### config.mk
export PLATFORM = asap7
export DESIGN_NAME = addr_wr_cal_flat
export DESIGN_NICKNAME = d
export VERILOG_FILES = /design/src/rtl/ddr_buf_pkg.sv /design/src/rtl/addr_wr_cal_if.sv /design/src/rtl/wr_sync_fifo.sv /design/src/rtl/addr_wr_cal.sv /design/src/flat_wrapper.sv
export SDC_FILE = /design/constraint.sdc
export NUM_CORES = 1
export LEC_CHECK = 0
export BUFFER_PORTS_ARGS = -buffer_cell BUFx4_ASAP7_75t_R
export CAP_MARGIN = 30
export CORE_UTILIZATION = 30
export CORNER = TC
export CTS_CLUSTER_DIAMETER = 20
export DETAILED_ROUTE_END_ITERATION = 16
export PLACE_DENSITY = 0.52
export SYNTH_ARGS = -nofsm -noshare
export SYNTH_HDL_FRONTEND = slang
export SYNTH_SLANG_ARGS = --single-unit
### constraint.sdc
# times in ps, capacitances in fF
create_clock -name i_pix_clk -period 416 [get_ports i_pix_clk]
set_input_delay 20.8 -clock i_pix_clk [delete_from_list [all_inputs] [get_ports i_pix_clk]]
set_output_delay 20.8 -clock i_pix_clk [all_outputs]
set_load 2 [all_outputs]
### src/rtl/ddr_buf_pkg.sv
// Geometry and slot constants shared by the DDR3 frame-buffer write and read generators.
// Both pages are raster-contiguous: one block row of 53 lines x 216 words each.
package ddr_buf_pkg;

  typedef logic [15:0] ddr_addr_t;

  localparam ddr_addr_t PAGE_ONE       = 16'd1;
  localparam ddr_addr_t PAGE_TWO       = 16'd11449;
  localparam int        WORDS_PER_LINE = 216;
  localparam int        LINES_PER_PAGE = 53;
  localparam int        PAGE_WORDS     = WORDS_PER_LINE * LINES_PER_PAGE;
  localparam logic [2:0] WR_SLOT       = 3'd0;
  localparam logic [2:0] RD_SLOT       = 3'd3;

  // The writer fills the page the reader is not currently reading.
  function automatic ddr_addr_t wr_page_base(input logic page_sel);
    return page_sel ? PAGE_TWO : PAGE_ONE;
  endfunction

endpackage

### src/rtl/addr_wr_cal_if.sv
// Packed-word input stream from the packer plus the write strobe bus towards the DDR3 arbiter.
// slave = the address generator, master = the side feeding words and observing writes.
interface addr_wr_cal_if #(parameter int DW = 16);
  import ddr_buf_pkg::*;

  logic          din_vld;
  logic [DW-1:0] din;
  logic          wr_en;
  ddr_addr_t     wr_addr;
  logic [DW-1:0] wr_data;

  modport slave  (input  din_vld, din, output wr_en, wr_addr, wr_data);
  modport master (output din_vld, din, input  wr_en, wr_addr, wr_data);

endinterface

### src/rtl/wr_sync_fifo.sv
// Synchronous FIFO with flush; push into a full FIFO is ignored unless a pop frees a slot the same cycle.
// Read data is the head entry, valid whenever empty_o is low.
module wr_sync_fifo #(
  parameter int DW    = 16,
  parameter int DEPTH = 8
) (
  input  logic          i_pix_clk,
  input  logic          rst_n,
  input  logic          push_i,
  input  logic [DW-1:0] push_dat_i,
  input  logic          pop_i,
  input  logic          flush_i,
  output logic [DW-1:0] pop_dat_o,
  output logic          full_o,
  output logic          empty_o
);

  localparam int AW = $clog2(DEPTH);

  logic [DW-1:0] mem_q [DEPTH];
  logic [AW:0]   wr_ptr_q, wr_ptr_d;
  logic [AW:0]   rd_ptr_q, rd_ptr_d;
  logic          do_push, do_pop;

  // Extra pointer bit distinguishes full from empty when the indices match.
  assign empty_o   = (wr_ptr_q == rd_ptr_q);
  assign full_o    = (wr_ptr_q[AW] != rd_ptr_q[AW]) && (wr_ptr_q[AW-1:0] == rd_ptr_q[AW-1:0]);
  assign do_pop    = pop_i && !empty_o && !flush_i;
  assign do_push   = push_i && (!full_o || do_pop) && !flush_i;
  assign pop_dat_o = mem_q[rd_ptr_q[AW-1:0]];

  always_comb begin
    wr_ptr_d = wr_ptr_q;
    rd_ptr_d = rd_ptr_q;
    if (flush_i) begin
      wr_ptr_d = '0;
      rd_ptr_d = '0;
    end else begin
      if (do_push) wr_ptr_d = wr_ptr_q + 1'b1;
      if (do_pop)  rd_ptr_d = rd_ptr_q + 1'b1;
    end
  end

  always_ff @(posedge i_pix_clk or negedge rst_n) begin
    if (!rst_n) begin
      wr_ptr_q <= '0;
      rd_ptr_q <= '0;
    end else begin
      wr_ptr_q <= wr_ptr_d;
      rd_ptr_q <= rd_ptr_d;
    end
  end

  always_ff @(posedge i_pix_clk) begin
    if (do_push) mem_q[wr_ptr_q[AW-1:0]] <= push_dat_i;
  end

endmodule

### src/rtl/addr_wr_cal.sv
// Write-side address generator: queues packed words and issues one raster-order DDR3 write per write slot.
// Flips page_sel at each completed page; a rising i_vs flushes the queue and restarts the current write page.
module addr_wr_cal
  import ddr_buf_pkg::*;
#(
  parameter int DW         = 16,
  parameter int FIFO_DEPTH = 8
) (
  input  logic             i_pix_clk,
  input  logic             rst_n,
  input  logic [2:0]       cnt_6,
  input  logic             i_vs,
  addr_wr_cal_if.slave     bus,
  output logic             page_sel,
  output logic             page_done,
  output logic             ovf
);

  logic          vs_q;
  logic          vs_rise;
  logic          fifo_full, fifo_empty;
  logic [DW-1:0] fifo_dat;
  logic          issue, last_word, drop;

  logic [7:0]    word_cnt_q, word_cnt_d;
  logic [5:0]    line_cnt_q, line_cnt_d;
  ddr_addr_t     addr_q, addr_d;
  logic          page_sel_q, page_sel_d;
  logic          wr_en_q, page_done_q, ovf_q;
  ddr_addr_t     wr_addr_q;
  logic [DW-1:0] wr_data_q;

  assign vs_rise   = i_vs && !vs_q;
  // Resync owns the cycle: no pop, no write, no counter advance.
  assign issue     = (cnt_6 == WR_SLOT) && !fifo_empty && !vs_rise;
  assign last_word = issue && (word_cnt_q == 8'(WORDS_PER_LINE - 1))
                           && (line_cnt_q == 6'(LINES_PER_PAGE - 1));
  assign drop      = bus.din_vld && fifo_full && !issue && !vs_rise;

  wr_sync_fifo #(.DW(DW), .DEPTH(FIFO_DEPTH)) u_fifo (
    .i_pix_clk  (i_pix_clk),
    .rst_n      (rst_n),
    .push_i     (bus.din_vld),
    .push_dat_i (bus.din),
    .pop_i      (issue),
    .flush_i    (vs_rise),
    .pop_dat_o  (fifo_dat),
    .full_o     (fifo_full),
    .empty_o    (fifo_empty)
  );

  always_comb begin
    word_cnt_d = word_cnt_q;
    line_cnt_d = line_cnt_q;
    addr_d     = addr_q;
    page_sel_d = page_sel_q;
    if (vs_rise) begin
      word_cnt_d = '0;
      line_cnt_d = '0;
      addr_d     = wr_page_base(page_sel_q);
    end else if (last_word) begin
      word_cnt_d = '0;
      line_cnt_d = '0;
      page_sel_d = !page_sel_q;
      addr_d     = wr_page_base(!page_sel_q);
    end else if (issue) begin
      addr_d = addr_q + 16'd1;
      if (word_cnt_q == 8'(WORDS_PER_LINE - 1)) begin
        word_cnt_d = '0;
        line_cnt_d = line_cnt_q + 6'd1;
      end else begin
        word_cnt_d = word_cnt_q + 8'd1;
      end
    end
  end

  always_ff @(posedge i_pix_clk or negedge rst_n) begin
    if (!rst_n) begin
      vs_q        <= 1'b0;
      word_cnt_q  <= '0;
      line_cnt_q  <= '0;
      addr_q      <= PAGE_ONE;
      page_sel_q  <= 1'b0;
      wr_en_q     <= 1'b0;
      wr_addr_q   <= PAGE_ONE;
      wr_data_q   <= '0;
      page_done_q <= 1'b0;
      ovf_q       <= 1'b0;
    end else begin
      vs_q        <= i_vs;
      word_cnt_q  <= word_cnt_d;
      line_cnt_q  <= line_cnt_d;
      addr_q      <= addr_d;
      page_sel_q  <= page_sel_d;
      wr_en_q     <= issue;
      page_done_q <= last_word;
      ovf_q       <= ovf_q || drop;
      if (issue) begin
        wr_addr_q <= addr_q;
        wr_data_q <= fifo_dat;
      end
    end
  end

  assign bus.wr_en   = wr_en_q;
  assign bus.wr_addr = wr_addr_q;
  assign bus.wr_data = wr_data_q;
  assign page_sel    = page_sel_q;
  assign page_done   = page_done_q;
  assign ovf         = ovf_q;

endmodule

### src/flat_wrapper.sv
// flat-port wrapper written by rule: the top's interface ports become plain ports
module addr_wr_cal_flat import ddr_buf_pkg::*;
#(
  parameter int DW         = 16,
  parameter int FIFO_DEPTH = 8
)
  (i_pix_clk, rst_n, cnt_6, i_vs, page_sel, page_done, ovf, bus_din_vld, bus_din, bus_wr_en, bus_wr_addr, bus_wr_data);
  addr_wr_cal_if #(.DW(DW)) bus_i ();
  input  logic i_pix_clk;
  input  logic rst_n;
  input  logic [2:0] cnt_6;
  input  logic i_vs;
  output logic page_sel;
  output logic page_done;
  output logic ovf;
  input wire logic [$bits(bus_i.din_vld)-1:0] bus_din_vld;
  input wire logic [$bits(bus_i.din)-1:0] bus_din;
  output wire logic [$bits(bus_i.wr_en)-1:0] bus_wr_en;
  output wire logic [$bits(bus_i.wr_addr)-1:0] bus_wr_addr;
  output wire logic [$bits(bus_i.wr_data)-1:0] bus_wr_data;
  assign bus_i.din_vld = bus_din_vld;
  assign bus_i.din = bus_din;
  assign bus_wr_en = bus_i.wr_en;
  assign bus_wr_addr = bus_i.wr_addr;
  assign bus_wr_data = bus_i.wr_data;
  addr_wr_cal #(.DW(DW), .FIFO_DEPTH(FIFO_DEPTH)) u_core (.i_pix_clk(i_pix_clk), .rst_n(rst_n), .cnt_6(cnt_6), .i_vs(i_vs), .bus(bus_i), .page_sel(page_sel), .page_done(page_done), .ovf(ovf));
endmodule
==> flow_metrics.py, run 1 <==
metrics = {
    "run_status": {
        "status": "completed",
    },
    "route": {
        "dr_wl_m4_um": 143,
        "wl_m2_mm": 1.414,
        "drtPass1Iterations": 3,
        "antenna_left": 0,
        "wire_per_inst_um": 2.213,
        "wl_m3_mm": 1.461,
        "drcViolationCount": 0,
        "finalWirelength_mm": 3.078,
        "dr.first_iter.drc_count": 213,
        "vias": 9692,
        "viasPerCell": 6.968,
    },
    "floorplanning": {
        "core_area_sq_um": 479.5,
        "pin_count": 59,
        "die_width_um": 24.00,
        "start_util_pct": 30.27,
        "num_rows": 81,
        "die_area_sq_um": 575.8,
        "die_h_um": 24.00,
    },
    "sta": {
        "hold_violations": 0,
        "worst_pin_slew_ps": 209.8,
        "fin_crit_sh_pct": 89.23,
        "clock.fmax_mhz": 2694,
        "setup_violations": 0,
        "fin_skew_ps": 7.850,
        "fin_tns_setup_ps": 0,
        "rsz0062_at_grt": "false",
        "slew_headroom_pct": 34.44,
        "maxSlewViolCount": 0,
        "period_needed_ps": 371.2,
    },
    "place": {
        "placed_area_sq_um": 156.3,
        "post-dp-hpwl_mm": 1.972,
        "port_buffers": 58,
        "gp_congestion": 0.5281,
    },
    "yosys": {
        "synthArstFlopShare_pct": 36.95,
        "syn_area_sq_um": 145.2,
        "synth.most_common_cell": "NAND2x1",
        "synth_flop_cell": "DFFHQNx1",
        "synth.area.top_cells": "DFFHQNx1 26%, DFFASRHQNx1 20%, NAND2x1 12%",
        "postSynthRegisterBits": 203,
        "ys_warn_count": 1,
        "yosysTopAreaCell": "DFFHQNx1",
        "synthCells": 1078,
        "ys_seq_area_share_pct": 45.30,
        "yosysTopAreaCellShare_pct": 25.71,
        "syn_avg_cell_area_sq_um": 0.1347,
        "synth_common_cells": "199 x NAND2x1, 138 x OA21x2, 128 x DFFHQNx1",
        "ys_types": 35,
    },
    "critical_path": {
        "cp-start-kind": "flip-flop",
        "r2r_slack_ps": 45,
        "path_class": "reg2reg",
        "cp-end-kind": "flip-flop",
        "worstPathRequired_ps": 489,
        "path_max_fanout": 19,
        "critPathArrivalTime_ps": 444,
    },
    "global_route": {
        "grt_pass1_vias": 8685,
        "track_usage_pct": 6.335,
        "grt_start_max_net_pins": 133,
        "grt_overflow": 0,
        "grt_pass1_wl_mm": 4.782,
    },
    "power_and_ir_drop": {
        "powerDensity_mw_per_mm2": 14930,
        "p_leak_nw": 133.4,
        "ir_worst_vdd_uv": 4639,
    },
    "layout": {
        "fillers": 2287,
        "drive_gt1_share_pct": 35.31,
        "syn_to_final_growth_pct": 13.84,
        "stdcell_area_sq_um": 165.3,
        "layout.nets": 1244,
        "n_antenna_cell": 0,
    },
    "cts": {
        "cts-htree-levels": 1,
        "path_clk_slew_ps": 16,
        "clk_path_buf_depth": 3,
        "cts_tree": "done",
        "cts_hold_buf": 41,
        "clk_latency_ps": 83,
        "root_buffer": "BUFx8",
        "postCtsSetupRepairBufs": 0,
        "cts.sinks": 203,
        "post_cts_resized": 0,
        "cts_buffers": 14,
    },
    "flow_run": {
        "cap_violations": 0,
    },
    "worst_hold_path": {
        "min_path_type": "in2reg",
    },
}
-- cell families (layout without fill, tap and decap cells) --
family | after synthesis | in the layout | synth area share, %
and+or+nand+nor | 356 | 356 | 21.97
buffers and inverters | 202 | 279 | 7.845
DFF | 203 | 203 | 45.30
other | 1 | 75 | 0.03013
AOI/OAI and AO/OA | 304 | 304 | 23.53
xor gates and xnor gates | 12 | 12 | 1.326
-- worst max-delay path: stages (launching register included) --
cell,delay [ps]
DFFASRHQNx1,89
XNOR2x2,42
AND4x1,69
AO211x2,72
INVx2,49
AO21x1,32
-- layout by cell type, fill, tap and decap left out, drive strengths merged, types with 9 or more instances in the layout --
cell type	n
AND2	21
AND3	29
AO21	46
AO211	10
BUF	145
DFFASRHQN	75
DFFHQN	128
INV	133
NAND2	200
OA21	138
OA211	75
OAI21	16
OR2	17
OR3	55
OR4	9
TIEHI	75
-- metrics by stage --
stage | std cells | hold slack (ps) | utilization (%) | setup WS, ps | total power [mW]
5_1_grt | 1391 | 1.655 | 34.46 | 28.09 | 2.561
6_report | 1391 | 3.831 | 34.46 | 44.80 | 2.467
3_5_place_dp | 1325 | 35.79 | 32.59 | 52.93 | 2.005
2_1_floorplan | 1152 | -5.868 | - | 86.09 | 1.836
4_1_cts | 1390 | 1.157 | 34.37 | 45.65 | 2.481
3_3_place_gp | 1325 | 35.47 | 32.59 | 58.72 | 2.001
-- layout make-up --
class | instances | area [sq um] | area share [%]
multi-input cells | 672 | 67.97 | 41.13
flip-flops and latches | 203 | 65.76 | 39.79
repair buffers | 127 | 12.35 | 7.473
inverters | 128 | 5.628 | 3.406
clock buffers | 18 | 4.768 | 2.885
well taps | 162 | 4.724 | 2.859
tie cells | 75 | 3.281 | 1.985
clock inverters | 6 | 0.7727 | 0.4676
-- where the power goes --
part	internal, mW	switching [mW]
combinational	0.531	0.362
clock	0.248	0.222
sequential	0.946	0.157
total	1.73	0.741
-- state kept, by name, indices dropped and copies added (netlist names), 4 cells and up --
name                    flops
u_core.bus.wr_addr         16
u_core.addr_q              16
u_core.u_fifo.mem_q       128
u_core.line_cnt_q           6
u_core.u_fifo.wr_ptr_q      4
u_core.word_cnt_q           8
u_core.u_fifo.rd_ptr_q      4
u_core.bus.wr_data         16
-- routing by layer --
layer | GRT usage [%] | share of wire (%)
M3 | 12.75 | 47
M6 | 0 | 0
M7 | 0 | 0
M4 | 1.114 | 4.6
M2 | 16.08 | 46
M5 | 0.8198 | 1.9
-- final timing paths --
check,start,end,cells after the start
worst min register to register,u_core.u_fifo.mem_q[1][15],u_core.u_fifo.mem_q[1][15],2
min in group asynchronous,rst_n,u_core.bus.wr_addr[0],5
worst min-delay path,i_vs,u_core.vs_q,4
worst max register to register,u_core.u_fifo.wr_ptr_q[2],u_core.u_fifo.wr_ptr_q[3],5
worst max-delay path,u_core.u_fifo.wr_ptr_q[2],u_core.u_fifo.wr_ptr_q[3],5
max in group asynchronous,rst_n,u_core.bus.wr_addr[8],5
(Power assumes the default switching activity.)
==> inputs of run 2 (changes only) <==
--- a/config.mk
+++ b/config.mk
@@ -14,4 +14,6 @@
 export PLACE_DENSITY = 0.52
 export SYNTH_ARGS = -nofsm -noshare
 export SYNTH_HDL_FRONTEND = slang
+export SYNTH_HIERARCHICAL = 1
+export SYNTH_MINIMUM_KEEP_SIZE = 0
 export SYNTH_SLANG_ARGS = --single-unit
==> flow_metrics.py, run 2 <==
metrics = {
    "run_status": {
        "status": "completed",
    },
    "yosys": {
        "yosysTopAreaCellShare_pct": 23.27,
        "synth.most_common_cell": "INVx1",
        "syn_area_sq_um": 160.4,
        "ys_types": 40,
        "synth_flop_cell": "DFFHQNx1",
        "ys_seq_area_share_pct": 41.00,
        "yosysTopAreaCell": "DFFHQNx1",
        "ys_warn_count": 34,
        "synth.area.top_cells": "DFFHQNx1 23%, DFFASRHQNx1 18%, AO211x2 12%",
        "postSynthRegisterBits": 203,
        "synthCells": 1160,
        "syn_avg_cell_area_sq_um": 0.1383,
        "synth_common_cells": "185 x INVx1, 128 x DFFHQNx1, 118 x OA21x2",
        "synthArstFlopShare_pct": 36.95,
    },
    "critical_path": {
        "cp-end-kind": "flip-flop",
        "cp-start-kind": "flip-flop",
        "critPathArrivalTime_ps": 469,
        "path_max_fanout": 23,
        "r2r_cells": 10,
        "worstPathRequired_ps": 483,
        "r2r_slack_ps": 14,
        "path_class": "reg2reg",
        "worstReg2RegEnd": "u_core/u_fifo/mem_q[0][8]",
        "reg2reg_from": "u_core/u_fifo/rd_ptr_q[3]",
    },
    "power_and_ir_drop": {
        "p_leak_nw": 145.5,
        "powerDensity_mw_per_mm2": 14710,
        "ir_worst_vdd_uv": 3591,
        "total_power_mw": 2.628,
    },
    "worst_hold_path": {
        "min_path_type": "in2reg",
        "hp-start": "bus_din[7]",
        "worstHoldPathCells": 4,
        "holdPathEnd": "u_core/u_fifo/mem_q[4][7]",
    },
    "flow_run": {
        "cap_violations": 0,
    },
    "layout": {
        "fin_cells": 1449,
        "multi_input_area_sq_um": 77.61,
        "n_antenna_cell": 0,
        "largest_reg_flops": 128,
        "drive_gt1_share_pct": 39.33,
        "regArea_sq_um": 65.76,
        "layout.nets": 1294,
        "final_cell_mix": "183 x INVx1, 128 x DFFHQNx1, 118 x OA21x2, 81 x AO211x2, 80 x NAND2x1",
        "syn_to_final_growth_pct": 11.40,
        "layout_commonest_cell": "INVx1",
        "fillers": 2437,
    },
    "sta": {
        "period_needed_ps": 402.0,
        "worst_pin_slew_ps": 237.5,
        "finalWorstSetupSlack_ps": 14.01,
        "slew_headroom_pct": 25.79,
        "hold-worst-slack_ps": 3.152,
        "hold_violations": 0,
        "fin_tns_setup_ps": 0,
        "setup_violations": 0,
        "clock.fmax_mhz": 2488,
        "fin_skew_ps": 7.503,
        "maxSlewViolCount": 0,
        "fin_crit_sh_pct": 96.63,
        "rsz0062_at_grt": "false",
    },
    "route": {
        "dr_wl_m4_um": 212,
        "dr.first_iter.drc_count": 165,
        "wl_m2_mm": 1.605,
        "drcViolationCount": 0,
        "wire_per_inst_um": 2.375,
        "drtPass1Iterations": 5,
        "viasPerCell": 7.244,
        "antenna_left": 0,
        "wl_m3_mm": 1.568,
        "top_layer_used": "M5",
        "finalWirelength_mm": 3.441,
        "vias": 10496,
    },
    "global_route": {
        "grt_pass1_wl_mm": 5.289,
        "grt_pass1_vias": 9301,
        "grt_start_max_net_pins": 95,
        "track_usage_pct": 6.464,
        "grt_overflow": 0,
    },
    "cts": {
        "path_clk_slew_ps": 18,
        "clk_path_buf_depth": 3,
        "clk_latency_ps": 83,
        "root_buffer": "BUFx8",
        "cts.sinks": 203,
        "cts_tree": "done",
        "cts-htree-levels": 1,
        "cts_buffers": 14,
        "postCtsSetupRepairBufs": 0,
    },
    "place": {
        "post-dp-hpwl_mm": 2.263,
        "place_ws_ps": 14.71,
        "place_inst": 1399,
        "gp_congestion": 0.5386,
        "port_buffers": 58,
    },
    "floorplanning": {
        "num_rows": 85,
        "pin_count": 59,
        "die_h_um": 25.12,
        "die_width_um": 25.12,
        "start_util_pct": 30.31,
        "die_area_sq_um": 631.1,
        "core_area_sq_um": 529.2,
    },
}
## run 2: cell types whose count changed in the layout (fill, tap and decap cells not counted), sizes merged, moves of 20 or more
cell and delta:
AO32 +45, NAND2 -119, OA211 -25, INV +58, AO211 +71, OA21 -20, AND2 +40
## run 2: layout make-up
type,instances,share of cell area (%)
inverters,187,4.627
clock inverters,4,0.1959
flip-flops and latches,203,36.80
multi-input cells,658,43.44
tie cells,75,1.836
well taps,170,2.775
repair buffers,132,7.402
clock buffers,20,2.922
## run 2: worst max-delay path by stage
stage | start | endpoint | slack, ps | depth (start not counted)
global route | u_core/u_fifo/rd_ptr_q[3] | u_core/u_fifo/mem_q[0][8] | 0.5 | 10
floorplan | u_core/u_fifo/wr_ptr_q[2] | u_core/u_fifo/mem_q[4][10] | -54 | 15
CTS | u_core/u_fifo/rd_ptr_q[1] | u_core/bus.wr_data[7] | 9 | 7
global placement | u_core/u_fifo/rd_ptr_q[1] | u_core/bus.wr_data[12] | 21 | 7
finish | u_core/u_fifo/rd_ptr_q[3] | u_core/u_fifo/mem_q[0][8] | 14 | 10
detailed placement | u_core/u_fifo/rd_ptr_q[1] | u_core/bus.wr_data[12] | 15 | 7
## run 2: logic make-up (layout without fill, tap and decap cells)
group	Yosys count	in the layout	synth area share, %
AOI/OAI and AO/OA	390	390	32.28
other	2	75	0.05455
and+or+nand+nor	250	250	14.10
buffers and inverters	297	343	10.75
xor gates and xnor gates	18	18	1.809
DFF	203	203	41.00
## run 2: per-stage QoR
step / utilization (%) / instance area [sq um]
after CTS: 33.75 / 178.6
final: 33.76 / 178.7
after global routing: 33.76 / 178.7
after floorplan: - / 165.1
after global placement: 32.33 / 171.1
after detailed placement: 32.33 / 171.1
## run 2: power by group
group	switching (mW)	leakage [nW]	internal, mW
clock	0.218	8.46	0.266
combinational	0.483	95.3	0.569
sequential	0.116	41.7	0.977
## run 2: metal layers
metal  track usage [%]  up-vias
M5              0.8595        0
M3               12.31      447
M4               1.280       36
M2               17.04     5933
M6                   0        0
M1                   -     4080
M7                   0        -
## run 2: critical path, stage by stage (launching register included)
cell,delay [ps]
DFFASRHQNx1,69
XOR2x2,36
OR4x1,44
INVx2,16
OR4x1,21
OR2x2,27
INVx4,14
NAND2x2,26
BUFx3,54
AO211x2,41
OA21x2,21
## run 2: timing repair
item / in CTS / in global routing
endpoints found under the hold margin: 200 / 2
endpoints found under the setup margin: 0 / 7
hold buffers: 25 / 1
==> inputs of run 3 (changes only) <==
==> constraint.sdc (replaced) <==
# times in ps, capacitances in fF
create_clock -name i_pix_clk -period 479 [get_ports i_pix_clk]
set_input_delay 23.95 -clock i_pix_clk [delete_from_list [all_inputs] [get_ports i_pix_clk]]
set_output_delay 23.95 -clock i_pix_clk [all_outputs]
set_load 2 [all_outputs]
==> flow_metrics.py, run 3 (synthesis results as in run 2) <==
metrics = {
    "power_and_ir_drop": {
        "p_leak_nw": 140.3,
        "powerDensity_mw_per_mm2": 12720,
        "intPower_mw": 1.535,
        "pwr-share-clk_pct": 17.5,
        "p_sw_share_pct": 31.51,
        "pwr-share-comb_pct": 40.0,
        "ir_worst_vdd_uv": 2974,
        "seqPwrFrac_pct": 42.6,
        "p_switching_mw": 0.7063,
    },
    "sta": {
        "maxSlewViolCount": 0,
        "rsz0062_at_grt": "false",
        "slew_headroom_pct": 27.04,
        "hold_violations": 0,
        "worst_pin_slew_ps": 233.5,
        "finalWorstSetupSlack_ps": 25.34,
        "fin_crit_sh_pct": 94.71,
        "fin_skew_ps": 8.253,
        "setup_violations": 0,
        "fin_tns_setup_ps": 0,
        "period_needed_ps": 453.7,
        "clock.fmax_mhz": 2204,
    },
    "layout": {
        "layout.nets": 1280,
        "n_antenna_cell": 0,
        "largest_reg_flops": 128,
        "fillers": 2415,
        "layout_commonest_cell": "INVx1",
        "drive_gt1_share_pct": 38.32,
        "syn_to_final_growth_pct": 9.900,
        "final_cell_mix": "184 x INVx1, 128 x DFFHQNx1, 118 x OA21x2, 81 x AO211x2, 80 x NAND2x1",
    },
    "worst_hold_path": {
        "holdPathEnd": "u_core/vs_q",
        "min_path_type": "in2reg",
        "hp-start": "i_vs",
        "worstHoldPathCells": 4,
    },
    "global_route": {
        "track_usage_pct": 6.451,
        "grt_pass1_vias": 9183,
        "grt_pass1_wl_mm": 5.244,
        "grt_overflow": 0,
        "grt_start_max_net_pins": 95,
    },
    "cts": {
        "cts-htree-levels": 1,
        "cts_buffers": 14,
        "cts_tree": "done",
        "root_buffer": "BUFx8",
        "cts.sinks": 203,
        "postCtsSetupRepairBufs": 0,
        "path_clk_slew_ps": 15,
        "clk_latency_ps": 83,
        "clk_path_buf_depth": 3,
    },
    "route": {
        "wire_per_inst_um": 2.438,
        "viasPerCell": 7.250,
        "drtPass1Iterations": 4,
        "drcViolationCount": 0,
        "dr.first_iter.drc_count": 219,
        "vias": 10389,
        "finalWirelength_mm": 3.493,
        "antenna_left": 0,
    },
    "place": {
        "post-dp-hpwl_mm": 2.301,
        "place_ws_ps": 30.51,
        "port_buffers": 58,
        "gp_congestion": 0.5435,
    },
    "floorplanning": {
        "die_width_um": 25.12,
        "core_area_sq_um": 529.2,
        "die_h_um": 25.12,
        "start_util_pct": 30.31,
        "pin_count": 59,
        "num_rows": 85,
        "die_area_sq_um": 631.1,
    },
    "critical_path": {
        "slowest_delay_ps": 86,
        "path_cells": "XOR2x2 > OR4x1 > INVx2 > OR4x1 > OR2x2 > INVx2 > BUFx6f > AO32x1 > OA211x2 > NOR2x2",
        "worstReg2RegEnd": "u_core/addr_q[13]",
        "r2r_slack_ps": 25,
        "cp-end-kind": "flip-flop",
        "r2r_cells": 10,
        "critPathArrivalTime_ps": 517,
        "cp-start-kind": "flip-flop",
        "reg2reg_from": "u_core/u_fifo/rd_ptr_q[3]",
        "path_max_fanout": 52,
        "worstPathRequired_ps": 542,
        "slowest_stage": "AO32x1",
        "path_class": "reg2reg",
    },
    "flow_run": {
        "cap_violations": 0,
    },
    "run_status": {
        "status": "completed",
    },
}
-- run 3: worst max-delay path by stage --
stage	startpoint	slack [ps]	end	depth (start not counted)
finish	u_core/u_fifo/rd_ptr_q[3]	25	u_core/addr_q[13]	10
CTS	u_core/u_fifo/rd_ptr_q[3]	27	u_core/addr_q[13]	10
global route	u_core/u_fifo/rd_ptr_q[3]	6	u_core/addr_q[13]	10
global placement	u_core/u_fifo/rd_ptr_q[3]	34	u_core/addr_q[13]	10
floorplan	u_core/u_fifo/wr_ptr_q[2]	1	u_core/u_fifo/mem_q[4][10]	15
detailed placement	u_core/u_fifo/rd_ptr_q[3]	31	u_core/addr_q[13]	10
-- run 3: per-layer routing --
metal | vias to the layer above | wire, um | GRT usage (%)
M1 | 4051 | - | -
M2 | 5856 | 1656 | 17.27
M3 | 437 | 1596 | 12.23
M4 | 45 | 191 | 1.061
M5 | 0 | 49 | 0.8721
M6 | 0 | 0 | 0
M7 | - | 0 | 0
-- run 3: final cells by class --
type                    count  area (sq um)  area share (%)
clock buffers              18         4.636           2.630
inverters                 187         8.223           4.665
well taps                 170         4.957           2.812
tie cells                  75         3.281           1.861
flip-flops and latches    203         65.76           37.31
repair buffers            118         11.49           6.518
multi-input cells         658         77.35           43.88
clock inverters             4        0.5686          0.3226
-- run 3: metrics by stage --
stage	power, mW	util [%]	cell area, sq um	instances	hold WS (ps)
5_1_grt	2.322	33.31	176.3	1433	3.634
3_3_place_gp	1.858	31.97	169.2	1385	39.30
4_1_cts	2.251	33.31	176.3	1433	1.521
3_5_place_dp	1.862	31.97	169.2	1385	39.09
2_1_floorplan	1.703	-	164.3	1233	-2.718
6_report	2.241	33.31	176.3	1433	6.393
-- run 3: power by group through the flow --
| stage | clock (mW) | combinational (mW) | sequential [mW] |
|---|---|---|---|
| 3_5_place_dp | 0 | 0.891 | 0.971 |
| 4_1_cts | 0.397 | 0.898 | 0.956 |
| 6_report | 0.392 | 0.896 | 0.954 |
| 3_3_place_gp | 0 | 0.889 | 0.969 |
| 2_1_floorplan | 0 | 0.744 | 0.958 |
| 5_1_grt | 0.413 | 0.945 | 0.965 |
-- run 3: timing repair --
item	4_1_cts	5_1_grt
hold buffers	26	0
gates resized for setup	0	0
endpoints found under the hold margin	159	0
-- run 3: worst max-delay path, delay by kind of cell (launching register included) --
| kind | cells | cell delay (ps) |
|---|---|---|
| and+or+nand+nor | 4 | 108 |
| xor gates and xnor gates | 1 | 37 |
| AOI/OAI and AO/OA | 2 | 145 |
| DFF | 1 | 70 |
| buffers and inverters | 3 | 65 |
